### src/rtl/tx_sched_pkg.sv
// tx_sched_pkg: shared scheduler state encoding and default sizing constants.
package tx_sched_pkg;
    localparam int DEF_DATA_WIDTH  = 8;
    localparam int DEF_FIFO_DEPTH  = 4;
    localparam int DEF_GAP_CYCLES  = 100;
    localparam int DEF_ACK_TIMEOUT = 16;
    typedef enum logic [2:0] {
        ST_IDLE,
        ST_ISSUE,
        ST_WAIT_ACK,
        ST_WAIT_DONE,
        ST_GAP
    } state_t;
endpackage

### src/rtl/sample_fifo.sv
// sample_fifo: synchronous per-channel sample FIFO; a push into a full FIFO is
// accepted only when a pop frees a slot in the same cycle.
module sample_fifo #(
    parameter int DW    = 8,
    parameter int DEPTH = 4
) (
    input  logic          i_clk,
    input  logic          i_rst,
    input  logic          i_push,
    input  logic [DW-1:0] i_data,
    input  logic          i_pop,
    output logic [DW-1:0] o_data,
    output logic          o_full,
    output logic          o_empty
);
    localparam int AW = $clog2(DEPTH);
    logic [DW-1:0] r_mem [DEPTH];
    logic [AW:0]   r_wr, r_rd;
    logic          w_pop, w_push;
    assign o_empty = r_wr == r_rd;
    assign o_full  = (r_wr[AW] != r_rd[AW]) && (r_wr[AW-1:0] == r_rd[AW-1:0]);
    assign w_pop   = i_pop && !o_empty;
    assign w_push  = i_push && (!o_full || w_pop);
    assign o_data  = r_mem[r_rd[AW-1:0]];
    always_ff @(posedge i_clk) begin
        if (i_rst) begin
            r_wr <= '0;
            r_rd <= '0;
        end else begin
            r_wr <= w_push ? r_wr + 1'b1 : r_wr;
            r_rd <= w_pop ? r_rd + 1'b1 : r_rd;
        end
    end
    always_ff @(posedge i_clk) begin
        if (!i_rst && w_push) r_mem[r_wr[AW-1:0]] <= i_data;
    end
endmodule

### src/rtl/tx_scheduler.sv
// tx_scheduler: round-robin two-channel sample scheduler feeding a pulse-width
// encoder, with ack timeout and an enforced inter-frame gap.
module tx_scheduler import tx_sched_pkg::*; #(
    parameter int DATA_WIDTH  = DEF_DATA_WIDTH,
    parameter int FIFO_DEPTH  = DEF_FIFO_DEPTH,
    parameter int GAP_CYCLES  = DEF_GAP_CYCLES,
    parameter int ACK_TIMEOUT = DEF_ACK_TIMEOUT
) (
    input  logic                  clk_in,
    input  logic                  rst_in,
    input  logic [DATA_WIDTH-1:0] ch0_data_in,
    input  logic                  ch0_valid_in,
    input  logic [DATA_WIDTH-1:0] ch1_data_in,
    input  logic                  ch1_valid_in,
    input  logic                  tx_busy_in,
    output logic [DATA_WIDTH-1:0] tx_data_out,
    output logic                  tx_start_out,
    output logic                  tx_channel_out,
    output logic [1:0]            drop_out,
    output logic                  timeout_out,
    output logic                  idle_out
);
    localparam int AW = $clog2(ACK_TIMEOUT) + 1;
    localparam int GW = $clog2(GAP_CYCLES + 1) + 1;
    state_t                r_state, w_next;
    logic [AW-1:0]         r_ack_cnt;
    logic [GW-1:0]         r_gap_cnt;
    logic                  r_last, r_ch;
    logic [DATA_WIDTH-1:0] r_data, w_d0, w_d1;
    logic [1:0]            r_drop, w_pop;
    logic                  w_full0, w_full1, w_empty0, w_empty1;
    logic                  w_take, w_grant, w_ack_to, w_gap_done;
    sample_fifo #(.DW(DATA_WIDTH), .DEPTH(FIFO_DEPTH)) u_fifo0 (
        .i_clk(clk_in), .i_rst(rst_in), .i_push(ch0_valid_in), .i_data(ch0_data_in),
        .i_pop(w_pop[0]), .o_data(w_d0), .o_full(w_full0), .o_empty(w_empty0)
    );
    sample_fifo #(.DW(DATA_WIDTH), .DEPTH(FIFO_DEPTH)) u_fifo1 (
        .i_clk(clk_in), .i_rst(rst_in), .i_push(ch1_valid_in), .i_data(ch1_data_in),
        .i_pop(w_pop[1]), .o_data(w_d1), .o_full(w_full1), .o_empty(w_empty1)
    );
    // On a tie, grant the channel that did not win last time.
    assign w_take     = (r_state == ST_IDLE) && (!w_empty0 || !w_empty1);
    assign w_grant    = (!w_empty0 && !w_empty1) ? !r_last : w_empty0;
    assign w_pop      = {w_take && w_grant, w_take && !w_grant};
    assign w_ack_to   = (r_state == ST_WAIT_ACK) && !tx_busy_in && (r_ack_cnt == AW'(ACK_TIMEOUT - 1));
    assign w_gap_done = int'(r_gap_cnt) + 1 >= GAP_CYCLES;
    always_comb begin
        w_next = r_state;
        case (r_state)
            ST_IDLE:      w_next = w_take ? ST_ISSUE : ST_IDLE;
            ST_ISSUE:     w_next = ST_WAIT_ACK;
            ST_WAIT_ACK:  w_next = tx_busy_in ? ST_WAIT_DONE : (w_ack_to ? ST_GAP : ST_WAIT_ACK);
            ST_WAIT_DONE: w_next = tx_busy_in ? ST_WAIT_DONE : ST_GAP;
            ST_GAP:       w_next = w_gap_done ? ST_IDLE : ST_GAP;
            default:      w_next = ST_IDLE;
        endcase
    end
    always_ff @(posedge clk_in) begin
        if (rst_in) begin
            r_state   <= ST_IDLE;
            r_ack_cnt <= '0;
            r_gap_cnt <= '0;
            r_last    <= 1'b1;
            r_data    <= '0;
            r_ch      <= 1'b0;
            r_drop    <= '0;
        end else begin
            r_state   <= w_next;
            r_ack_cnt <= (r_state == ST_WAIT_ACK) ? r_ack_cnt + 1'b1 : '0;
            r_gap_cnt <= (r_state == ST_GAP) ? r_gap_cnt + 1'b1 : '0;
            r_drop    <= {ch1_valid_in && w_full1 && !w_pop[1], ch0_valid_in && w_full0 && !w_pop[0]};
            if (w_take) begin
                r_data <= w_grant ? w_d1 : w_d0;
                r_ch   <= w_grant;
                r_last <= w_grant;
            end
        end
    end
    assign tx_data_out    = r_data;
    assign tx_channel_out = r_ch;
    assign tx_start_out   = r_state == ST_ISSUE;
    assign drop_out       = r_drop;
    assign timeout_out    = w_ack_to;
    assign idle_out       = (r_state == ST_IDLE) && w_empty0 && w_empty1;
endmodule
### config.mk
export PLATFORM = asap7
export DESIGN_NAME = tx_scheduler
export DESIGN_NICKNAME = d
export VERILOG_FILES = /design/src/rtl/tx_sched_pkg.sv /design/src/rtl/sample_fifo.sv /design/src/rtl/tx_scheduler.sv
export SDC_FILE = /design/constraint.sdc
export NUM_CORES = 1
export LEC_CHECK = 0
export ABC_AREA = 1
export BUFFER_PORTS_ARGS = -buffer_cell BUFx2_ASAP7_75t_R
export CORE_ASPECT_RATIO = 0.8
export CORE_MARGIN = 1.5
export CORE_UTILIZATION = 35
export CORNER = TC
export DETAILED_ROUTE_END_ITERATION = 8
export MAX_ROUTING_LAYER = M5
export PLACE_DENSITY = 0.56
export SLEW_MARGIN = 10
export SYNTH_ARGS = -nofsm -noshare
export SYNTH_HDL_FRONTEND = slang
export SYNTH_HIERARCHICAL = 1
export SYNTH_MINIMUM_KEEP_SIZE = 0
export SYNTH_SLANG_ARGS = --single-unit
### constraint.sdc
# times in ps, capacitances in fF
create_clock -name clk_in -period 380 [get_ports clk_in]
set_input_delay 19 -clock clk_in [delete_from_list [all_inputs] [get_ports clk_in]]
set_output_delay 19 -clock clk_in [all_outputs]
set_load 3 [all_outputs]
==> reports/qor.csv, run 1 <==
metric;value;unit
total length of routed M3 wires;742;um
Register-to-Register Setup Slack;18;ps
# IOs;35;
Synth top cells by count;INVx1, DFFHQNx1, NAND2x1;
reg2reg start;u_fifo1/r_wr[1]$_SDFFE_PP0P_;
leading area contributor after synthesis;DFFHQNx1;
Post-DP HPWL;1.28;mm
Hold EP;u_fifo0/r_mem[3][3]$_DFFE_PP_;
Die W;21.0;um
total CTS buffers;9;
worst vdd ir;2470;uV
area grow syn2layout;11.6;%
Final period util;95.3;%
worst hold path depth;3;
Crit Path Max Fanout;9;
FF-to-FF path depth;11;
Synth Register Bits;108;
Synth async-reset ratio;0;%
worst hold-check path type;in -> reg;
per-cell routed wire length;1.93;um
clock sink count;108;
status;complete, no violations;
# DRC;0;
number of distinct library cells after synthesis;27;
Syn Nets;751;
Worst Setup Start Kind;register;
Avg Vias per Cell;6.33;
Setup-failing EPs final;0;
min-delay src;rst_in;
Die Area;365;um^2
die height;17.4;um
# rows;52;
register area share after synthesis;34.7;%
Fin. Hold Viols;0;
Clock Skew;6.22;ps
CTS Buffer Depth;2;
Post-Syn Area;90.7;um^2
GRT overflow;0;
min Tclk post-route;362;ps
Final #Nets;828;
Synth Flop Type;DFFHQNx1;
YS warnings;34;
vias in the first global route;5165;
final setup TNS;0;ps
Iteration-0 DRC Markers;63;
Final Cell Area;101;um^2
CP arrival;427;ps
largest net degree at the start of global routing;19;
CTS tree;built;
clock root buffer;BUFx4;
Port Buf Inserts;34;
global-route wire length before repair;2.74;mm
Leakage;82.1;nW
overall routing resource usage;7.80;%
share of cells above drive strength 1;26.0;%
top cells by area, synth;DFFHQNx1, NAND3x1, OAI21x1, NAND2x1, AO21x1;
antenna-violating nets left;0;
WL final;1.77;mm
Max-Cap Viols;0;
placer's final routability congestion estimate;0.599;
Worst-Margin Slew;123;ps
Syn Area/Cell;0.124;um^2
dpl cell area;95.4;um^2
Peak Freq;2.76;GHz
Reg-to-Reg End;u_fifo1/r_mem[3][5]$_DFFE_PP_;
RSZ-0062 raised after global routing;no;
H-tree depth;3;
crit path kind;reg -> reg;
most common cell in the netlist;INVx1;
data required time of the worst path;445;ps
worst skew pair latency;70;ps
normalized max-slew margin;61.7;%
PD cells;12300;mW/mm^2
Slew Limit Fails;0;
Initial Util;35.9;%
core region area;252;um^2
vias;5790;
crit end category;register;
antenna diode count;0;
Routed M4 length;105;um
wire length on M2;890;um
First-pass DRT Iterations;4;
Clock Pin Slew Worst Setup and Hold Paths;34;ps
Synth top area share;34.7;%
Synth Instances;730;
state kept, by name, indices dropped and copies added, names as in the netlist, named ones only:
name	cells
u_fifo0/r_mem	32
u_fifo1/r_mem	32
r_gap_cnt	8
tx_data_out	8
r_ack_cnt	5
r_state	3
u_fifo0/r_rd	3
u_fifo0/r_wr	3
u_fifo1/r_rd	3
u_fifo1/r_wr	3
drop_out	2
r_last	1
tx_channel_out	1
cells in the final DEF (no fill, tap or decap), types with 2 or more instances in the layout:
master,instances
INVx1,111
BUFx6f,3
INVx2,6
NOR2x1,37
NAND3x1,68
AND3x1,15
CKINVDCx5p33,2
OA21x2,27
OR3x1,2
BUFx3,35
DFFHQNx1,108
OAI21x1,74
AOI21x1,12
AND2x2,22
NAND2x1,91
BUFx2,72
NOR2x2,4
AO21x1,76
BUFx4,9
INVx3,2
XNOR2x2,4
XNOR2x1,4
NAND2x2,12
XOR2x2,8
cell families after synthesis:
kind of cell	Yosys count	synth area share (%)
flops	108	34.7
compound gates	189	21.4
simple gates	255	31.1
xor+xnor	16	2.89
buf+inv	162	9.87
worst max-delay path by stage:
stage,from,to,cells after the start
2_1_floorplan,u_fifo0/r_wr[0]$_SDFFE_PP0P_,u_fifo1/r_wr[0]$_SDFFE_PP0P_,12
3_3_place_gp,u_fifo0/r_wr[0]$_SDFFE_PP0P_,u_fifo1/r_mem[1][0]$_DFFE_PP_,12
3_5_place_dp,u_fifo0/r_wr[0]$_SDFFE_PP0P_,u_fifo1/r_mem[1][3]$_DFFE_PP_,12
4_1_cts,u_fifo0/r_wr[0]$_SDFFE_PP0P_,u_fifo1/r_mem[1][2]$_DFFE_PP_,12
5_1_grt,u_fifo0/r_wr[0]$_SDFFE_PP0P_,u_fifo0/r_mem[0][3]$_DFFE_PP_,13
6_report,u_fifo1/r_wr[1]$_SDFFE_PP0P_,u_fifo1/r_mem[3][5]$_DFFE_PP_,11
cell type report:
| type | instances | area (um^2) |
|---|---|---|
| Timing Repair Buffer | 110 | 8.75 |
| Tap cell | 104 | 3.03 |
| Sequential cell | 108 | 31.5 |
| Clock buffer | 10 | 1.36 |
| Multi-Input combinational cell | 460 | 50.4 |
| Clock inverter | 5 | 0.904 |
| Inverter | 118 | 5.29 |
| Fill cell | 1305 | 151 |
layer usage:
metal / global-route usage, % / share of wire [%]
M7: - / 0
M2: 16.6 / 50
M4: 1.75 / 5.9
M5: 1.22 / 1.6
M3: 9.93 / 42
M6: - / 0
worst max-delay path, cell delays in order (launching register included):
cell and delay, ps:
DFFHQNx1 64, XNOR2x1 34, NAND2x2 24, NOR2x2 19
AND2x2 24, OR3x2 38, NOR2x2 19, INVx2 12
AOI21x1 45, NAND2x2 42, OAI21x1 22, NAND2x1 11
metrics by stage:
| stage | hold slack [ps] | power [mW] | cells | util [%] | worst slack (ps) |
|---|---|---|---|---|---|
| global route | 1.50 | 1.30 | 915 | 40.1 | 0.236 |
| detailed placement | 49.5 | 1.05 | 856 | 37.8 | 7.33 |
| global placement | 48.6 | 1.05 | 856 | 37.8 | 11.9 |
| CTS | 1.84 | 1.25 | 909 | 39.8 | 3.36 |
| finish | 4.94 | 1.24 | 915 | 40.1 | 18.0 |
| floorplan | 21.6 | 0.985 | 730 | - | 0.843 |
where the power goes:
part           internal (mW)  switching (mW)
Sequential             0.468          0.0439
Combinational          0.230           0.303
Clock                 0.0773           0.121
what timing repair did:
action / 4_1_cts / 5_1_grt
endpoints found under the hold margin: 72 / 0
gates resized for setup: 0 / 1
setup buffers: 0 / 6
setup endpoints to repair: 0 / 63
hold buffers: 38 / 0
Note: power is estimated with default switching activity, not from simulation.
==> run 2: changes to the inputs <==
--- a/config.mk
+++ b/config.mk
@@ -8,7 +8,6 @@
 export ABC_AREA = 1
 export BUFFER_PORTS_ARGS = -buffer_cell BUFx2_ASAP7_75t_R
 export CORE_ASPECT_RATIO = 0.8
-export CORE_MARGIN = 1.5
 export CORE_UTILIZATION = 35
 export CORNER = TC
 export DETAILED_ROUTE_END_ITERATION = 8
==> reports/qor.csv, run 2 (same netlist as run 1, synthesis figures left out) <==
metric;value;unit;change
status;complete, no violations;;unchanged
Worst setup endpoint;u_fifo1/r_mem[2][2]$_DFFE_PP_;;was u_fifo1/r_mem[3][5]$_DFFE_PP_
WL final;1.77;mm;about the same
clock root buffer;BUFx4;;unchanged
hold_ws;3.04;ps;was 4.94 ps
Crit Path Max Fanout;10;;was 9
Final period util;95.1;%;was 95.3%
Reg-to-Reg End;u_fifo1/r_mem[2][2]$_DFFE_PP_;;was u_fifo1/r_mem[3][5]$_DFFE_PP_
clock sink count;108;;unchanged
per-cell routed wire length;1.92;um;was 1.93 um
commonest non-fill, non-tap cell in the layout;INVx1;;unchanged
GRT overflow;0;;unchanged
worst hold-check path type;in -> reg;;unchanged
Slew Limit Fails;0;;unchanged
Max-Cap Viols;0;;unchanged
Setup-failing EPs final;0;;unchanged
most frequent cells in the layout;INVx1, DFFHQNx1, NAND2x1;;unchanged
cell count along the critical path;13;;was 11
Die W;20.0;um;was 21.0 um
routing usage on M4;1.45;%;was 1.75%
crit path kind;reg -> reg;;unchanged
Register-to-Register Setup Slack;19;ps;was 18 ps
worst skew pair latency;73;ps;was 70 ps
slowest CP cell;DFFHQNx1;;unchanged
# DRC;0;;unchanged
# IOs;35;;unchanged
placer's final routability congestion estimate;0.582;;was 0.599
reg2reg start;u_fifo0/r_wr[0]$_SDFFE_PP0P_;;was u_fifo1/r_wr[1]$_SDFFE_PP0P_
GR Util M3;11.9;%;was 9.93%
global-route wire length before repair;2.78;mm;was 2.74 mm
M2 Track Usage GR;18.0;%;was 16.6%
PD cells;12300;mW/mm^2;about the same
largest net degree at the start of global routing;23;;was 19
vias;5915;;was 5,790
Initial Util;35.3;%;was 35.9%
Die Area;328;um^2;was 365 um^2
area grow syn2layout;12.3;%;was 11.6%
FF-to-FF path depth;13;;was 11
total CTS buffers;9;;unchanged
First-pass DRT Iterations;4;;unchanged
normalized max-slew margin;60.8;%;was 61.7%
Worst Setup Start Kind;register;;unchanged
H-tree depth;3;;unchanged
CTS tree;built;;unchanged
Post-DP HPWL;1.27;mm;was 1.28 mm
Clock Skew;7.51;ps;was 6.22 ps
worst path cell trace;XNOR2x1 > NAND2x2 > NOR2x1 > INVx1 > OAI21x1 > INVx4 > NOR2x2 > INVx1 > AOI21x1 > BUFx6f > NAND2x2 > OAI21x1 > NAND2x1;;was XNOR2x1 > NAND2x2 > NOR2x2 > AND2x2 > OR3x2 > NOR2x2 > INVx2 > AOI21x1 > NAND2x2 > OAI21x1 > NAND2x1
min Tclk post-route;361;ps;was 362 ps
Fin. Hold Viols;0;;unchanged
Buffers & Inverters on Critical Path;4;;was 1
worst vdd ir;2990;uV;was 2470 uV
CTS Buffer Depth;2;;unchanged
Iteration-0 DRC Markers;88;;was 63
CP top delay family;simple AND/OR/NAND/NOR gates;;unchanged
# rows;53;;was 52
core region area;257;um^2;was 252 um^2
final setup TNS;0;ps;unchanged
Peak Freq;2.77;GHz;was 2.76 GHz
antenna diode count;0;;unchanged
Leakage;82.3;nW;was 82.1 nW
Clock Pin Slew Worst Setup and Hold Paths;38;ps;was 34 ps
vias in the first global route;5403;;was 5,165
die height;16.4;um;was 17.4 um
Port Buf Inserts;34;;unchanged
Final #Nets;830;;was 828
Slowest Stage Delay on Critical Path;66;ps;was 64 ps
RSZ-0062 raised after global routing;no;;unchanged
Setup crit start;u_fifo0/r_wr[0]$_SDFFE_PP0P_;;was u_fifo1/r_wr[1]$_SDFFE_PP0P_
CP arrival;418;ps;was 427 ps
share of cells above drive strength 1;26.2;%;was 26.0%
crit end category;register;;unchanged
busiest grt layer;M2;;unchanged
Filler cells;1326;;was 1,305
data required time of the worst path;437;ps;was 445 ps
overall routing resource usage;8.76;%;was 7.80%
antenna-violating nets left;0;;unchanged
Avg Vias per Cell;6.43;;was 6.33
Worst-Margin Slew;125;ps;was 123 ps
worst hold path depth;5;;was 3
-- run 2: worst register-to-register path: stages (launching register included) --
cell and delay (ps):
DFFHQNx1 66, XNOR2x1 34, NAND2x2 22, NOR2x1 19, INVx1 16, OAI21x1 19, INVx4 21, NOR2x2 21
INVx1 19, AOI21x1 16, BUFx6f 26, NAND2x2 32, OAI21x1 20, NAND2x1 17
-- run 2: area by class of cell --
| cell class | instances | area [um^2] | area share [%] |
|---|---|---|---|
| Tap cell | 106 | 3.09 | 3.03 |
| Inverter | 118 | 5.28 | 5.18 |
| Clock buffer | 9 | 0.919 | 0.902 |
| Multi-Input combinational cell | 461 | 50.5 | 49.6 |
| Clock inverter | 7 | 1.74 | 1.70 |
| Sequential cell | 108 | 31.5 | 30.9 |
| Timing Repair Buffer | 111 | 8.85 | 8.69 |
-- run 2: what timing repair did --
action | in CTS | in global routing
setup buffers | 0 | 4
gates resized for setup | 0 | 1
pin swaps | 1 | 6
endpoints found under the hold margin | 73 | 0
cloned | 0 | 1
endpoints found under the setup margin | 1 | 68
hold buffers | 41 | 0
-- run 2: how the worst min path moves through the flow --
| stage | start | to | slack, ps |
|---|---|---|---|
| CTS | tx_busy_in | r_state[1]$_SDFF_PP0_ | 0.2 |
| finish | tx_busy_in | r_state[1]$_SDFF_PP0_ | 3 |
| floorplan | ch1_valid_in | drop_out[1]$_SDFF_PP0_ | 22 |
| global placement | ch0_valid_in | drop_out[0]$_SDFF_PP0_ | 46 |
| global route | tx_busy_in | r_state[1]$_SDFF_PP0_ | 0.4 |
| detailed placement | ch0_valid_in | drop_out[0]$_SDFF_PP0_ | 46 |
-- run 2: routing by layer --
layer  routed length (um)  vias to the layer above
M1                      -                     2463
M2                    882                     3242
M3                    772                      182
M4                     82                       28
M5                     31                        0
M6                      0                        0
M7                      0                        -
-- run 2: metrics by stage --
stage	power, mW	instances	utilization [%]	setup slack (ps)	cell area, um^2
floorplan	0.985	730	-	0.843	90.8
global placement	1.05	858	37.2	11.3	95.5
detailed placement	1.05	858	37.2	5.81	95.5
CTS	1.25	915	39.4	1.25	101
global route	1.30	920	39.7	0.720	102
finish	1.25	920	39.7	18.6	102
-- run 2: report_power, final --
group | internal [mW] | switching (mW) | total (mW)
clock | 0.0611 | 0.143 | 0.204
sequential | 0.468 | 0.0444 | 0.512
combinational | 0.229 | 0.303 | 0.532
total | 0.758 | 0.491 | 1.25
==> run 3: changes to the inputs <==
--- a/config.mk
+++ b/config.mk
@@ -13,6 +13,7 @@
 export DETAILED_ROUTE_END_ITERATION = 8
 export MAX_ROUTING_LAYER = M5
 export PLACE_DENSITY = 0.56
+export SKIP_LAST_GASP = 1
 export SLEW_MARGIN = 10
 export SYNTH_ARGS = -nofsm -noshare
 export SYNTH_HDL_FRONTEND = slang
==> constraint.sdc (replaced) <==
# times in ps, capacitances in fF
create_clock -name clk_in -period 320 [get_ports clk_in]
set_input_delay 16 -clock clk_in [delete_from_list [all_inputs] [get_ports clk_in]]
set_output_delay 16 -clock clk_in [all_outputs]
set_load 3 [all_outputs]
==> reports/qor.csv, run 3 (same netlist as run 1, synthesis figures left out) <==
metric;value;unit;change
vias in the first global route;5401;;was 5,403
GRT overflow;0;;unchanged
Final period util;108;%;was 95.1%
Switching Share;36.5;%;was 39.3%
Clock power frac;18.7;%;was 16.3%
worst skew pair latency;71;ps;was 73 ps
H-tree depth;3;;unchanged
Reg-to-Reg End;u_fifo0/r_mem[2][0]$_DFFE_PP_;;was u_fifo1/r_mem[2][2]$_DFFE_PP_
Initial Util;35.3;%;unchanged
most frequent cells in the layout;INVx1, DFFHQNx1, NAND2x1;;unchanged
First-pass DRT Iterations;4;;unchanged
vias;5967;;was 5,915
worst vdd ir;3780;uV;was 2990 uV
Worst-Margin Slew;130;ps;was 125 ps
dpl cell area;98.2;um^2;was 95.5 um^2
Clock Skew;6.64;ps;was 7.51 ps
Clock Pin Slew Worst Setup and Hold Paths;36;ps;was 38 ps
Post-DP HPWL;1.25;mm;was 1.27 mm
Peak Freq;2.90;GHz;was 2.77 GHz
CTS Buffer Depth;2;;unchanged
Final Total Pwr;1.61;mW;was 1.25 mW
combinational power share;43.6;%;was 42.6%
Reg power frac;37.7;%;was 41.0%
largest net degree at the start of global routing;19;;was 23
CP arrival;403;ps;was 418 ps
Slowest Stage Delay on Critical Path;67;ps;was 66 ps
# DRC;0;;unchanged
FF-to-FF path depth;14;;was 13
clock root buffer;BUFx4;;unchanged
overall routing resource usage;8.92;%;was 8.76%
CTS tree;built;;unchanged
data required time of the worst path;378;ps;was 437 ps
# rows;53;;unchanged
Port Buf Inserts;34;;unchanged
worst setup margin;-24.4;ps;was 18.6 ps
Register-to-Register Setup Slack;-24;ps;was 19 ps
P_sw;0.587;mW;was 0.491 mW
Hold EP;u_fifo1/r_mem[3][0]$_DFFE_PP_;;was r_state[1]$_SDFF_PP0_
total CTS buffers;9;;unchanged
Die W;20.0;um;unchanged
antenna diode count;0;;unchanged
Final #Nets;861;;was 830
Worst Setup Start Kind;register;;unchanged
Fin. Hold Viols;0;;unchanged
global-route wire length before repair;2.81;mm;was 2.78 mm
worst path cell trace;XNOR2x1 > NAND2x2 > NOR2x2 > OAI21x1 > INVx4 > NAND2x2 > INVx2 > INVx2 > AOI21x1 > BUFx3 > NAND2x2 > BUFx6f > OAI21x1 > NAND2x1;;was XNOR2x1 > NAND2x2 > NOR2x1 > INVx1 > OAI21x1 > INVx4 > NOR2x2 > INVx1 > AOI21x1 > BUFx6f > NAND2x2 > OAI21x1 > NAND2x1
normalized max-slew margin;59.4;%;was 60.8%
crit end category;register;;unchanged
Slew Limit Fails;0;;unchanged
# IOs;35;;unchanged
WL final;1.79;mm;was 1.77 mm
area grow syn2layout;20.6;%;was 12.3%
DR top layer;M5;;unchanged
core region area;257;um^2;unchanged
Crit Path Max Fanout;8;;was 10
crit-path most repeated cell;NAND2x2;;
Leakage;92.3;nW;was 82.3 nW
cell internal pwr;1.02;mW;was 0.758 mW
Setup crit start;u_fifo1/r_rd[0]$_SDFFE_PP0P_;;was u_fifo0/r_wr[0]$_SDFFE_PP0P_
Iteration-0 DRC Markers;96;;was 88
PD cells;14700;mW/mm^2;was 12,300 mW/mm^2
Max-Cap Viols;0;;unchanged
worst hold-check path type;in -> reg;;unchanged
final core utilization;42.6;%;was 39.7%
die height;16.4;um;unchanged
failing checks;negative setup slack;;
wire length on M2;869;um;was 882 um
crit path kind;reg -> reg;;unchanged
antenna-violating nets left;0;;unchanged
placer's final routability congestion estimate;0.590;;was 0.582
Final Cell Area;109;um^2;was 102 um^2
Routed M4 length;106;um;was 82 um
worst hold path depth;4;;was 5
reg2reg start;u_fifo1/r_rd[0]$_SDFFE_PP0P_;;was u_fifo0/r_wr[0]$_SDFFE_PP0P_
Filler cells;1270;;was 1,326
slowest CP cell;DFFHQNx1;;unchanged
Die Area;328;um^2;unchanged
min Tclk post-route;344;ps;was 361 ps
Avg Vias per Cell;6.27;;was 6.43
Setup-failing EPs final;74;;was 0
total length of routed M3 wires;786;um;was 772 um
per-cell routed wire length;1.88;um;was 1.92 um
clock sink count;108;;unchanged
share of cells above drive strength 1;33.1;%;was 26.2%
status;finished, violations left;;was complete, no violations
RSZ-0062 raised after global routing;yes;;was no
min-delay src;rst_in;;was tx_busy_in
[run 3: changes by cell type in the layout (fill, tap and decap cells not counted), moves of 4 or more]
cell     change
BUFx3       +19
INVx1        -4
NOR2x1       -6
BUFx6f       +9
NAND3x2     +26
NAND3x1     -26
NOR2x2       +6
[run 3: area by class of cell]
class	instances	area (um^2)	area share (%)
Sequential cell	108	31.5	28.8
Clock inverter	3	0.525	0.480
Inverter	118	5.35	4.89
Timing Repair Buffer	141	12.2	11.2
Tap cell	106	3.09	2.83
Multi-Input combinational cell	462	54.4	49.7
Clock buffer	13	2.30	2.11
[run 3: worst max path at each step]
| stage | to | slack, ps | depth (start not counted) |
|---|---|---|---|
| CTS | u_fifo0/r_mem[1][3]$_DFFE_PP_ | -22 | 14 |
| detailed placement | u_fifo1/r_mem[1][6]$_DFFE_PP_ | -30 | 12 |
| global placement | u_fifo1/r_mem[1][4]$_DFFE_PP_ | -29 | 12 |
| floorplan | u_fifo0/r_mem[3][5]$_DFFE_PP_ | -53 | 12 |
| finish | u_fifo0/r_mem[2][0]$_DFFE_PP_ | -24 | 14 |
| global route | u_fifo0/r_mem[2][0]$_DFFE_PP_ | -37 | 14 |
[run 3: layer usage]
metal  vias up  GRT usage [%]
M1        2501              -
M2        3238           18.2
M3         200           12.2
M4          28           1.71
M5           0           1.39
M6           0              -
M7           -              -
[run 3: worst max-delay path: cells and delay by family (launching register included)]
kind	cells	cell delay, ps
buffers and inverters	5	93
and+or+nand+nor	5	78
xor gates and xnor gates	1	34
AOI/OAI and AO/OA	3	58
DFF	1	67
[run 3: power by group through the flow]
| stage | registers (mW) | logic, mW | clock network (mW) |
|---|---|---|---|
| 2_1_floorplan | 0.619 | 0.549 | 0 |
| 3_3_place_gp | 0.626 | 0.673 | 0 |
| 3_5_place_dp | 0.626 | 0.676 | 0 |
| 4_1_cts | 0.607 | 0.694 | 0.306 |
| 5_1_grt | 0.613 | 0.741 | 0.316 |
| 6_report | 0.607 | 0.702 | 0.301 |
[run 3: metrics by stage]
stage | std cells | hold slack [ps] | TNS, ps | setup WS, ps
global route | 951 | 1.01 | -2019 | -36.8
detailed placement | 880 | 46.4 | -1625 | -30.0
floorplan | 730 | 18.6 | -3610 | -52.6
CTS | 944 | 1.94 | -1136 | -22.4
global placement | 880 | 46.6 | -1550 | -28.9
finish | 951 | 5.48 | -1258 | -24.4
[run 3: repair_timing]
| action | 4_1_cts | 5_1_grt |
|---|---|---|
| setup buffers | 5 | 7 |
| cloned | 2 | 1 |
| endpoints found under the hold margin | 70 | 0 |
| resized for setup | 13 | 26 |
| pin swaps | 28 | 29 |
| setup endpoints to repair | 80 | 88 |
| hold buffers | 41 | 0 |
